`config.mk`:
```
export PLATFORM = asap7
export DESIGN_NAME = fetch_sequencer
export DESIGN_NICKNAME = d
export VERILOG_FILES = /design/src/rtl/fetch_sequencer.sv
export SDC_FILE = /design/constraint.sdc
export NUM_CORES = 1
export LEC_CHECK = 0
export ABC_AREA = 1
export CAP_MARGIN = 10
export CORE_MARGIN = 2.5
export CORE_UTILIZATION = 49
export CORNER = WC
export CTS_CLUSTER_SIZE = 28
export DETAILED_ROUTE_END_ITERATION = 7
export DONT_BUFFER_PORTS = 1
export GPL_TIMING_DRIVEN = 1
export PLACE_DENSITY = 0.67
export SYNTH_ARGS = -nofsm -noshare
export SYNTH_HDL_FRONTEND = slang
export SYNTH_SLANG_ARGS = --single-unit
```
`constraint.sdc`:
```
# times in ps, capacitances in fF
create_clock -name clk -period 500 [get_ports clk]
set_input_delay 75 -clock clk [delete_from_list [all_inputs] [get_ports clk]]
set_output_delay 75 -clock clk [all_outputs]
set_load 5 [all_outputs]
```
`src/rtl/fetch_sequencer.sv`:
```
// Fetch-stage sequencer: owns the PC, issues instruction-memory reads and
// presents the fetched instruction (with its PC+2) to decode.
module fetch_sequencer #(
    parameter logic [15:0] RESET_PC  = 16'h0000,
    parameter logic [15:0] NOP_INSTR = 16'h0800
) (
    input  logic        clk,
    input  logic        rst,
    output logic        imem_rd,
    output logic [15:0] imem_addr,
    input  logic        imem_done,
    input  logic        imem_stall,
    input  logic [15:0] imem_data,
    input  logic        pipe_stall,
    input  logic        redirect,
    input  logic [15:0] redirect_pc,
    input  logic        halt,
    output logic [15:0] instr_out,
    output logic [15:0] pc_plus2_out,
    output logic        instr_valid,
    output logic        fetch_busy,
    output logic        halted
);

    // Memory handshake: imem_rd is a one-cycle request for imem_addr; the read
    // completes in the first cycle imem_done=1 (same cycle = hit), and
    // imem_data is only meaningful in that cycle. Decode takes the IR on any
    // edge where pipe_stall=0.
    typedef enum logic [1:0] {ST_REQ, ST_WAIT, ST_HOLD, ST_HALTED} state_t;

    state_t      state, state_next;
    logic [15:0] pc, pc_next, pc_plus2;
    logic        pend_valid, pend_valid_next;
    logic [15:0] pend_pc, pend_pc_next;
    logic        halt_pend, halt_pend_next;
    logic [15:0] hold_instr, hold_pc2;
    logic        hold_load;
    logic        fetched;
    logic [15:0] fetch_instr, fetch_pc2;
    logic        rd_enable;

    // The miss indication is informational only; completion is keyed on imem_done.
    logic unused_imem_stall;
    assign unused_imem_stall = imem_stall;

    assign pc_plus2   = pc + 16'd2;
    assign imem_addr  = pc;
    assign fetch_busy = (state == ST_WAIT);
    assign halted     = (state == ST_HALTED);

    always_comb begin
        state_next      = state;
        pc_next         = pc;
        pend_valid_next = pend_valid;
        pend_pc_next    = pend_pc;
        halt_pend_next  = halt_pend;
        hold_load       = 1'b0;
        fetched         = 1'b0;
        fetch_instr     = imem_data;
        fetch_pc2       = pc_plus2;
        imem_rd         = 1'b0;
        case (state)
            ST_REQ: begin
                imem_rd = rd_enable & ~pipe_stall & ~redirect & ~halt;
                if (redirect) begin
                    pc_next = redirect_pc;
                end else if (halt) begin
                    state_next = ST_HALTED;
                end else if (imem_rd) begin
                    if (imem_done) begin
                        fetched = 1'b1;
                        pc_next = pc_plus2;
                    end else begin
                        state_next = ST_WAIT;
                    end
                end
            end
            ST_WAIT: begin
                // A redirect after a halt proves the halt was on the wrong path.
                if (redirect) begin
                    pend_valid_next = 1'b1;
                    pend_pc_next    = redirect_pc;
                    halt_pend_next  = 1'b0;
                end else if (halt) begin
                    halt_pend_next = 1'b1;
                end
                if (imem_done) begin
                    pend_valid_next = 1'b0;
                    halt_pend_next  = 1'b0;
                    if (redirect) begin
                        pc_next    = redirect_pc;
                        state_next = ST_REQ;
                    end else if (halt_pend || halt) begin
                        state_next = ST_HALTED;
                    end else if (pend_valid) begin
                        pc_next    = pend_pc;
                        state_next = ST_REQ;
                    end else begin
                        pc_next = pc_plus2;
                        if (!pipe_stall) begin
                            fetched    = 1'b1;
                            state_next = ST_REQ;
                        end else begin
                            hold_load  = 1'b1;
                            state_next = ST_HOLD;
                        end
                    end
                end
            end
            ST_HOLD: begin
                fetch_instr = hold_instr;
                fetch_pc2   = hold_pc2;
                if (redirect) begin
                    pc_next    = redirect_pc;
                    state_next = ST_REQ;
                end else if (halt) begin
                    state_next = ST_HALTED;
                end else if (!pipe_stall) begin
                    fetched    = 1'b1;
                    state_next = ST_REQ;
                end
            end
            default: ;
        endcase
    end

    always_ff @(posedge clk) begin
        if (!rst) begin
            state      <= ST_REQ;
            pc         <= RESET_PC;
            pend_valid <= 1'b0;
            pend_pc    <= 16'h0000;
            halt_pend  <= 1'b0;
            hold_instr <= 16'h0000;
            hold_pc2   <= 16'h0000;
            rd_enable  <= 1'b0;
        end else begin
            state      <= state_next;
            pc         <= pc_next;
            pend_valid <= pend_valid_next;
            pend_pc    <= pend_pc_next;
            halt_pend  <= halt_pend_next;
            rd_enable  <= 1'b1;
            if (hold_load) begin
                hold_instr <= imem_data;
                hold_pc2   <= pc_plus2;
            end
        end
    end

    // Entering or sitting in HALTED clears the IR even if decode is stalled.
    always_ff @(posedge clk) begin
        if (!rst) begin
            instr_valid  <= 1'b0;
            instr_out    <= NOP_INSTR;
            pc_plus2_out <= 16'h0000;
        end else if (state_next == ST_HALTED || redirect) begin
            instr_valid <= 1'b0;
            instr_out   <= NOP_INSTR;
        end else if (!pipe_stall) begin
            instr_valid <= fetched;
            if (fetched) begin
                instr_out    <= fetch_instr;
                pc_plus2_out <= fetch_pc2;
            end else begin
                instr_out <= NOP_INSTR;
            end
        end
    end

endmodule

```
# == Yosys cells after proc, flatten, opt, wreduce, memory -nomap -nowiden ==
# Cells that the tools add are included.
# classes
add_sub_neg,1
reduce_logical,12
bitwise_logic,8
muxes,51
n_eq_ne,10
# ops
op,n
2-to-1 mux 16 bit,12
one-hot mux 16 bit (3 select lines),1
2-to-1 mux 1 bit,24
2-to-1 mux 2 bit,12
"adder 16 x 2 -> 16 bit, second input constant",1
"inequality test 3 bit, second input constant",4
AND reduction 7 bit,1
"== test 2 bit, second input constant",3
one-hot mux 2 bit (3 select lines),1
AND reduction 2 bit,3
nonzero test 3 bit,2
NOT 1 bit,5
"inequality test 2 bit, second input constant",2
AND 1 bit,3
one-hot mux 1 bit (3 select lines),1
AND reduction 3 bit,1
"== test 2 x 1 -> 1 bit, second input constant",1
logical NOT 2 bit,1
logical OR 1 bit,2
nonzero test 2 bit,1
OR reduction 2 bit,1
# totals
elab_cells,93
register_bits,102
output_inout_bits,52

# == Logic depth before layout (Yosys ltp) ==
# Gate-level depths: netlist of run 1.
# depth
word_depth,12
mapped_depth,11
ltp_nobuf,10

# == Least setup slack after synthesis of run 1 ==
# OpenSTA, ideal clock, no wires.
# synth_timing
kind,reg-to-reg
startpoint,reg state[0]
endpoint,reg instr_out[10]
arrival_ps,422.6
slack_ps,47.7
t_required_ps,470.4
stages_incl_launch_ff,12
synth_period_minus_slack_ps,452.3
n_path_buf,1
cell_sequence,DFFHQNx1 -> INVx3 -> NAND2x2 -> INVx2 -> OAI21x1 -> INVx1 -> NOR2x1 -> NAND2x1 -> AOI21x1 -> INVx2 -> BUFx6f -> NOR2x1
# synth_lines
element,line_no,source
start: declaration,31,"state_t state, state_next;"
start signal: assignment,138,state <= state_next;
== test 2 x 1 -> 1 bit (*),n/a,
via fetch_busy,21,"output logic fetch_busy,"
one-hot mux 2 bit (3 select lines),62,case (state)
== test 2 bit,157,end else if (state_next == ST_HALTED || redirect) begin
logical OR 1 bit,157,
OR reduction 2 bit (no line),n/a,
end signal: assignment,163,instr_out <= fetch_instr;
end: declaration,18,"output logic [15:0] instr_out,"
# The timed path passes the listed nets; every way through them passes the cells marked *.
# A chain may end at the register's enable or synchronous reset.

# == Worst setup path after layout of run 1 ==
# layout_timing
startpoint,reg state[0]
endpoint,reg pc[3] (netlist: imem_addr[3])
# layout_between
elab_chain_cells,3
# layout_rtl
element,line_no,source
"== test 2 x 1 -> 1 bit, or another cell as far along",62,
"inequality test 3 bit (no line), or another cell as far along",n/a,
AND reduction 7 bit (no line),n/a,
end signal: assignment,139,pc <= pc_next;
end: declaration,32,"logic [15:0] pc, pc_next, pc_plus2;"
# Parallel ways exist; a longest one is shown, timed or not.

==> flow_summary.yaml, run 1 <==
outcome:
  status: "finished clean"
die:
  die_area_um2: 328
  fp-row-count: 47
  ios: 91
  dieWidth_um: 18.1
  start_util_pct: 50.8
  core_um2: 166
  die_h_um: 18.1
logic_synthesis:
  synthDistinctLibCells: 27
  yosysWarnings: 1
  synthesis.area_um2: 84.2
  ys_ff_latch: 102
  ys_seq_area_share_pct: 35.3
  synth_top_area_share_pct: 35.3
  yosys-top-cells-area: "DFFHQNx1 35%, AOI21x1 13%, NOR2x1 11%, AO21x1 6.3%, OA21x2 6.3%"
  syn-mean-instance-area_um2: 0.121
  syn_nets: 736
  ys.flop_type: "DFFHQNx1"
  syn_inst: 697
  synth_top_area_cell: "DFFHQNx1"
  synth_async_sr_flop_share_pct: 0
layout:
  num_antenna_cells: 0
  nets: 793
  layout-drive-gt1-share_pct: 26.4
  syn_to_final_growth_pct: 10.4
  fillers: 876
critical_path:
  crit_top_cell: "AOI21x1"
  crit_path_start: "state[0]"
  r2r-end: "imem_addr[3]"
  reg2reg_slack_ps: 19
  critPathKind: "reg2reg"
  cpLargestDelayFamily: "buffers and inverters"
  crit_path_start_kind: "flop"
  critPathCaptureType: "flop"
  path_max_fanout: 25
  critPathRequiredTime_ps: 578
  slowest_delay_ps: 125
  path_buf_inv: 4
  crit_chain: "INVx3, BUFx2, OA21x2, AOI21x1, NAND3x1, BUFx3, INVx2, AOI21x1"
  r2r_cells: 8
  worstPathArrival_ps: 559
  crit_slowest_cell: "DFFHQNx1"
  r2r-start: "state[0]"
power:
  peakVddDrop_mv: 1.88
  finalPower_w: 0.000483
  power_density_nw_per_um2: 5200
  leakagePower_nw: 1130
hold_path:
  whs_path_depth: 2
  min_delay_worst_endpoint: "pend_pc[2]"
  hold_class: "in2reg"
  worstHoldStart: "redirect_pc[2]"
clock_tree:
  cts_tree: "done"
  cts_buffer_depth: 2
  cts_max_level: 3
  cts.clk_slew.worst_paths_ps: 48
  cts_sinks: 102
  cts_root_buf: "BUFx4"
  cts-buffers-inserted: 9
  clock_latency_ps: 100
sta:
  finalHoldViolCount: 0
  slew_headroom_pct: 45.8
  max_slew.worst_pin.slew_ps: 173
  period_share_pct: 96.1
  drv_slew: 0
  fmax_mhz: 2080
  period_minus_slack_ps: 481
  finalSetupTns_ps: 0
  rsz0062_at_grt: "no"
  fin_skew_ps: 7.61
  setup_viol: 0
drt:
  viasPerCell: 6.87
  drt-pass1-iter-count: 3
  wl_um: 1820
  num_vias: 5862
  drt.antenna.violating_nets: 0
  drtIter0Drc: 88
  drc: 0
  routedWlPerCell_um: 2.13
grt:
  grt_pass1_wl_um: 2820
  grt_pass1_vias: 5393
  grt_usage_pct: 6.72
  grt_max_degree: 52
  grt_overflow_total: 0
place:
  dp_hpwl_um: 1360
  gp_congestion: 0.557
  port_buffers: 0
run:
  cap_violations: 0
[Yosys cell counts (2+ instances only)]
library cell and count:
NAND2x1 41, NAND3x1 5, INVx2 10, AND3x1 6
AOI22x1 6, AO32x1 4, AND2x2 14, OR3x1 10
OR2x2 2, BUFx6f 6, NAND2x2 4, NOR2x2 5
XOR2x2 7, NOR2x1 103, BUFx2 26, INVx1 91
DFFHQNx1 102, AO21x1 61, BUFx3 8, OA21x2 52
AOI21x1 95, OAI22x1 5, OAI21x1 30
[cell families after synthesis]
group	count (synthesis)	share of synthesized area, %
flops	102	35.3
simple gates	191	20.9
xor+xnor	7	1.33
compound gates	255	32.8
buf+inv	142	9.63
[metal layers]
| metal | track usage (%) | wire length [um] | share of wire (%) |
|---|---|---|---|
| M4 | 2.90 | 174 | 9.6 |
| M3 | 13.1 | 854 | 47 |
| M2 | 14.6 | 697 | 38 |
| M7 | 0 | 0 | 0 |
| M5 | 2.10 | 88 | 4.8 |
| M6 | 0 | 0 | 0 |
[worst max-delay path by stage]
stage,endpoint,slack [ps],cells past startpoint
after global routing,imem_addr[2],3,8
final,imem_addr[3],19,8
after floorplan,instr_out[10],48,11
after CTS,pc_plus2_out[11],11,8
after detailed placement,pc_plus2_out[11],18,8
after global placement,pc_plus2_out[11],26,8
[timing repair]
action,4_1_cts,5_1_grt
gates resized for setup,0,1
hold endpoints to repair,54,24
hold buffers,38,20
setup buffers,0,0
setup endpoints to repair,0,18
[sequential cells by signal, summed over array words and instances, names as in the netlist]
signal	cells
halt_pend	1
hold_instr	16
hold_pc2	16
imem_addr	16
instr_out	16
instr_valid	1
pc_plus2_out	16
pend_pc	16
pend_valid	1
rd_enable	1
state	2
[worst register-to-register path: stages, from the launching register on]
cell and delay (ps):
DFFHQNx1 125, INVx3 29, BUFx2 54, OA21x2 46, AOI21x1 18, NAND3x1 24, BUFx3 73, INVx2 66
AOI21x1 25
[cell type report]
type | count | area, um^2 | area share, %
repair buffers | 86 | 6.50 | 7.00
clock inverters | 3 | 0.248 | 0.267
inverters | 102 | 4.67 | 5.02
flip-flops and latches | 102 | 29.8 | 32.0
well taps | 94 | 2.74 | 2.95
clock buffers | 13 | 2.67 | 2.87
multi-input cells | 453 | 46.3 | 49.9
[cell usage in the layout (no fill, tap or decap), types with 10 or more instances in the layout]
cell and n:
AND2x2 14, AO21x1 61, AOI21x1 95, BUFx2 80, DFFHQNx1 101, INVx1 90
INVx2 10, NAND2x1 41, NOR2x1 103, OA21x2 52, OAI21x1 30, OR3x1 10
[power by group]
group / internal [W] / leakage (nW) / switching, W
Sequential: 0.000203 / 265 / 0.00000849
Clock: 0.0000906 / 58.3 / 0.0000673
Combinational: 0.0000411 / 803 / 0.0000711
Total: 0.000335 / 1130 / 0.000147
[metrics by stage]
| stage | cells | area (um^2) | util, % | setup WS (ps) | hold WS, ps |
|---|---|---|---|---|---|
| after floorplan | 697 | 84.2 | - | 47.7 | 59.0 |
| after global placement | 779 | 85.7 | 51.7 | 26.1 | 67.5 |
| after detailed placement | 779 | 85.7 | 51.7 | 18.0 | 66.5 |
| after CTS | 833 | 91.4 | 55.1 | 11.1 | 0.913 |
| after global routing | 853 | 92.9 | 56.0 | 3.11 | 0.925 |
| final | 853 | 92.9 | 56.0 | 19.3 | 7.38 |
Power figures use the tool's default switching activity.
==> inputs of run 2 (changes only) <==
- RECOVER_POWER: not set -> 25
- SETUP_SLACK_MARGIN: not set -> 15.0
==> flow_summary.yaml, run 2 (synthesis gave the netlist of run 1 again) <==
critical_path:
  r2r-end: "pc_plus2_out[0]"
  worstPathArrival_ps: 389
  reg2reg_slack_ps: 36
  r2r_cells: 9
  r2r-start: "state[1]"
  critPathRequiredTime_ps: 425
  path_max_fanout: 5
  critPathCaptureType: "output port"
  crit_path_start_kind: "flop"
  critPathKind: "reg2out"
power:
  power_density_nw_per_um2: 5180
  peakVddDrop_mv: 1.88
  leakagePower_nw: 1140
place:
  placed_area_um2: 85.7
  port_buffers: 0
  gp_congestion: 0.557
  dp_hpwl_um: 1360
clock_tree:
  cts-buffers-inserted: 9
  cts_sinks: 102
  cts_tree: "done"
  clock_latency_ps: 100
  cts_buffer_depth: 2
  cts_max_level: 3
  cts.clk_slew.worst_paths_ps: 48
  cts_root_buf: "BUFx4"
hold_path:
  worstHoldStart: "redirect_pc[2]"
  min_delay_worst_endpoint: "pend_pc[2]"
  whs_path_depth: 2
  hold_class: "in2reg"
drt:
  top_layer: "M5"
  drtIter0Drc: 98
  wl_m4_um: 182
  viasPerCell: 6.90
  wl_um: 1820
  routedWlPerCell_um: 2.12
  wl_m2_um: 689
  drt.antenna.violating_nets: 0
  drt-pass1-iter-count: 3
  wl_m3_um: 848
  drc: 0
  num_vias: 5905
sta:
  finalSetupTns_ps: 0
  fin_skew_ps: 7.60
  period_minus_slack_ps: 464
  finalHoldViolCount: 0
  fmax_mhz: 2150
  period_share_pct: 92.9
  drv_slew: 0
  setup_viol: 0
  rsz0062_at_grt: "no"
  slew_headroom_pct: 45.7
  max_slew.worst_pin.slew_ps: 174
grt:
  grt_usage_pct: 6.70
  grt_max_degree: 52
  grt_overflow_total: 0
  grt_pass1_wl_um: 2810
  grt_pass1_vias: 5385
layout:
  syn_to_final_growth_pct: 10.9
  multi_input_comb_area_um2: 46.4
  mostFrequentLayoutCell: "NOR2x1"
  final_cell_mix: "103 x NOR2x1, 100 x DFFHQNx1, 95 x AOI21x1"
  fin_area_um2: 93.3
  num_antenna_cells: 0
  fillers: 875
  layout-drive-gt1-share_pct: 26.9
  seqCellArea_um2: 29.8
  nets: 796
die:
  die_area_um2: 328
  fp-row-count: 47
  core_um2: 166
  die_h_um: 18.1
  start_util_pct: 50.8
  dieWidth_um: 18.1
  ios: 91
outcome:
  status: "finished clean"
run:
  cap_violations: 0
[run 2: area by class of cell]
| class | instances | share of cell area [%] |
|---|---|---|
| Tap cell | 94 | 2.94 |
| Timing Repair Buffer | 89 | 7.33 |
| Clock inverter | 3 | 0.266 |
| Clock buffer | 13 | 2.86 |
| Sequential cell | 102 | 31.9 |
| Multi-Input combinational cell | 453 | 49.7 |
| Inverter | 102 | 5.03 |
[run 2: where the power goes]
part / internal, W / leakage (nW) / switching [W] / total, W
sequential: 0.000204 / 266 / 0.00000853 / 0.000212
clock: 0.0000906 / 58.3 / 0.0000675 / 0.000158
combinational: 0.0000415 / 814 / 0.0000711 / 0.000113
[run 2: timing repair]
item	4_1_cts	5_1_grt
setup buffers	0	3
gates resized for setup	1	6
endpoints found under the setup margin	1	27
endpoints found under the hold margin	54	23
hold buffers	38	20
pin swaps	0	2
[run 2: layer usage]
metal | vias up | global-route usage, %
M1 | 2371 | -
M2 | 3158 | 14.6
M3 | 302 | 12.9
M4 | 74 | 2.88
M5 | 0 | 2.21
M6 | 0 | 0
M7 | - | 0
[run 2: worst max-delay path, cell delays in order, from the launching register on]
cell and delay [ps]:
DFFHQNx2 130, NAND2x2 38, NOR2x2 33, NAND2x2 29
INVx2 16, BUFx2 43
[run 2: stage by stage]
step | total power [W] | hold slack, ps | setup WS, ps | instances | utilization (%)
after global placement | 0.000325 | 67.5 | 26.1 | 779 | 51.7
after CTS | 0.000483 | 0.913 | 21.7 | 833 | 55.1
after global routing | 0.000497 | 0.925 | 17.4 | 856 | 56.3
after floorplan | 0.000316 | 59.0 | 47.7 | 697 | -
after detailed placement | 0.000326 | 66.5 | 18.0 | 779 | 51.7
final | 0.000484 | 7.60 | 35.5 | 856 | 56.3
[run 2: worst max path at each step]
| stage | from | to | slack, ps | cells past startpoint |
|---|---|---|---|---|
| 2_1_floorplan | state[0] | instr_out[10] | 48 | 11 |
| 3_3_place_gp | state[1] | pc_plus2_out[11] | 26 | 8 |
| 3_5_place_dp | state[1] | pc_plus2_out[11] | 18 | 8 |
| 4_1_cts | state[1] | imem_rd | 22 | 5 |
| 5_1_grt | state[0] | instr_out[8] | 17 | 10 |
| 6_report | state[1] | imem_rd | 36 | 5 |
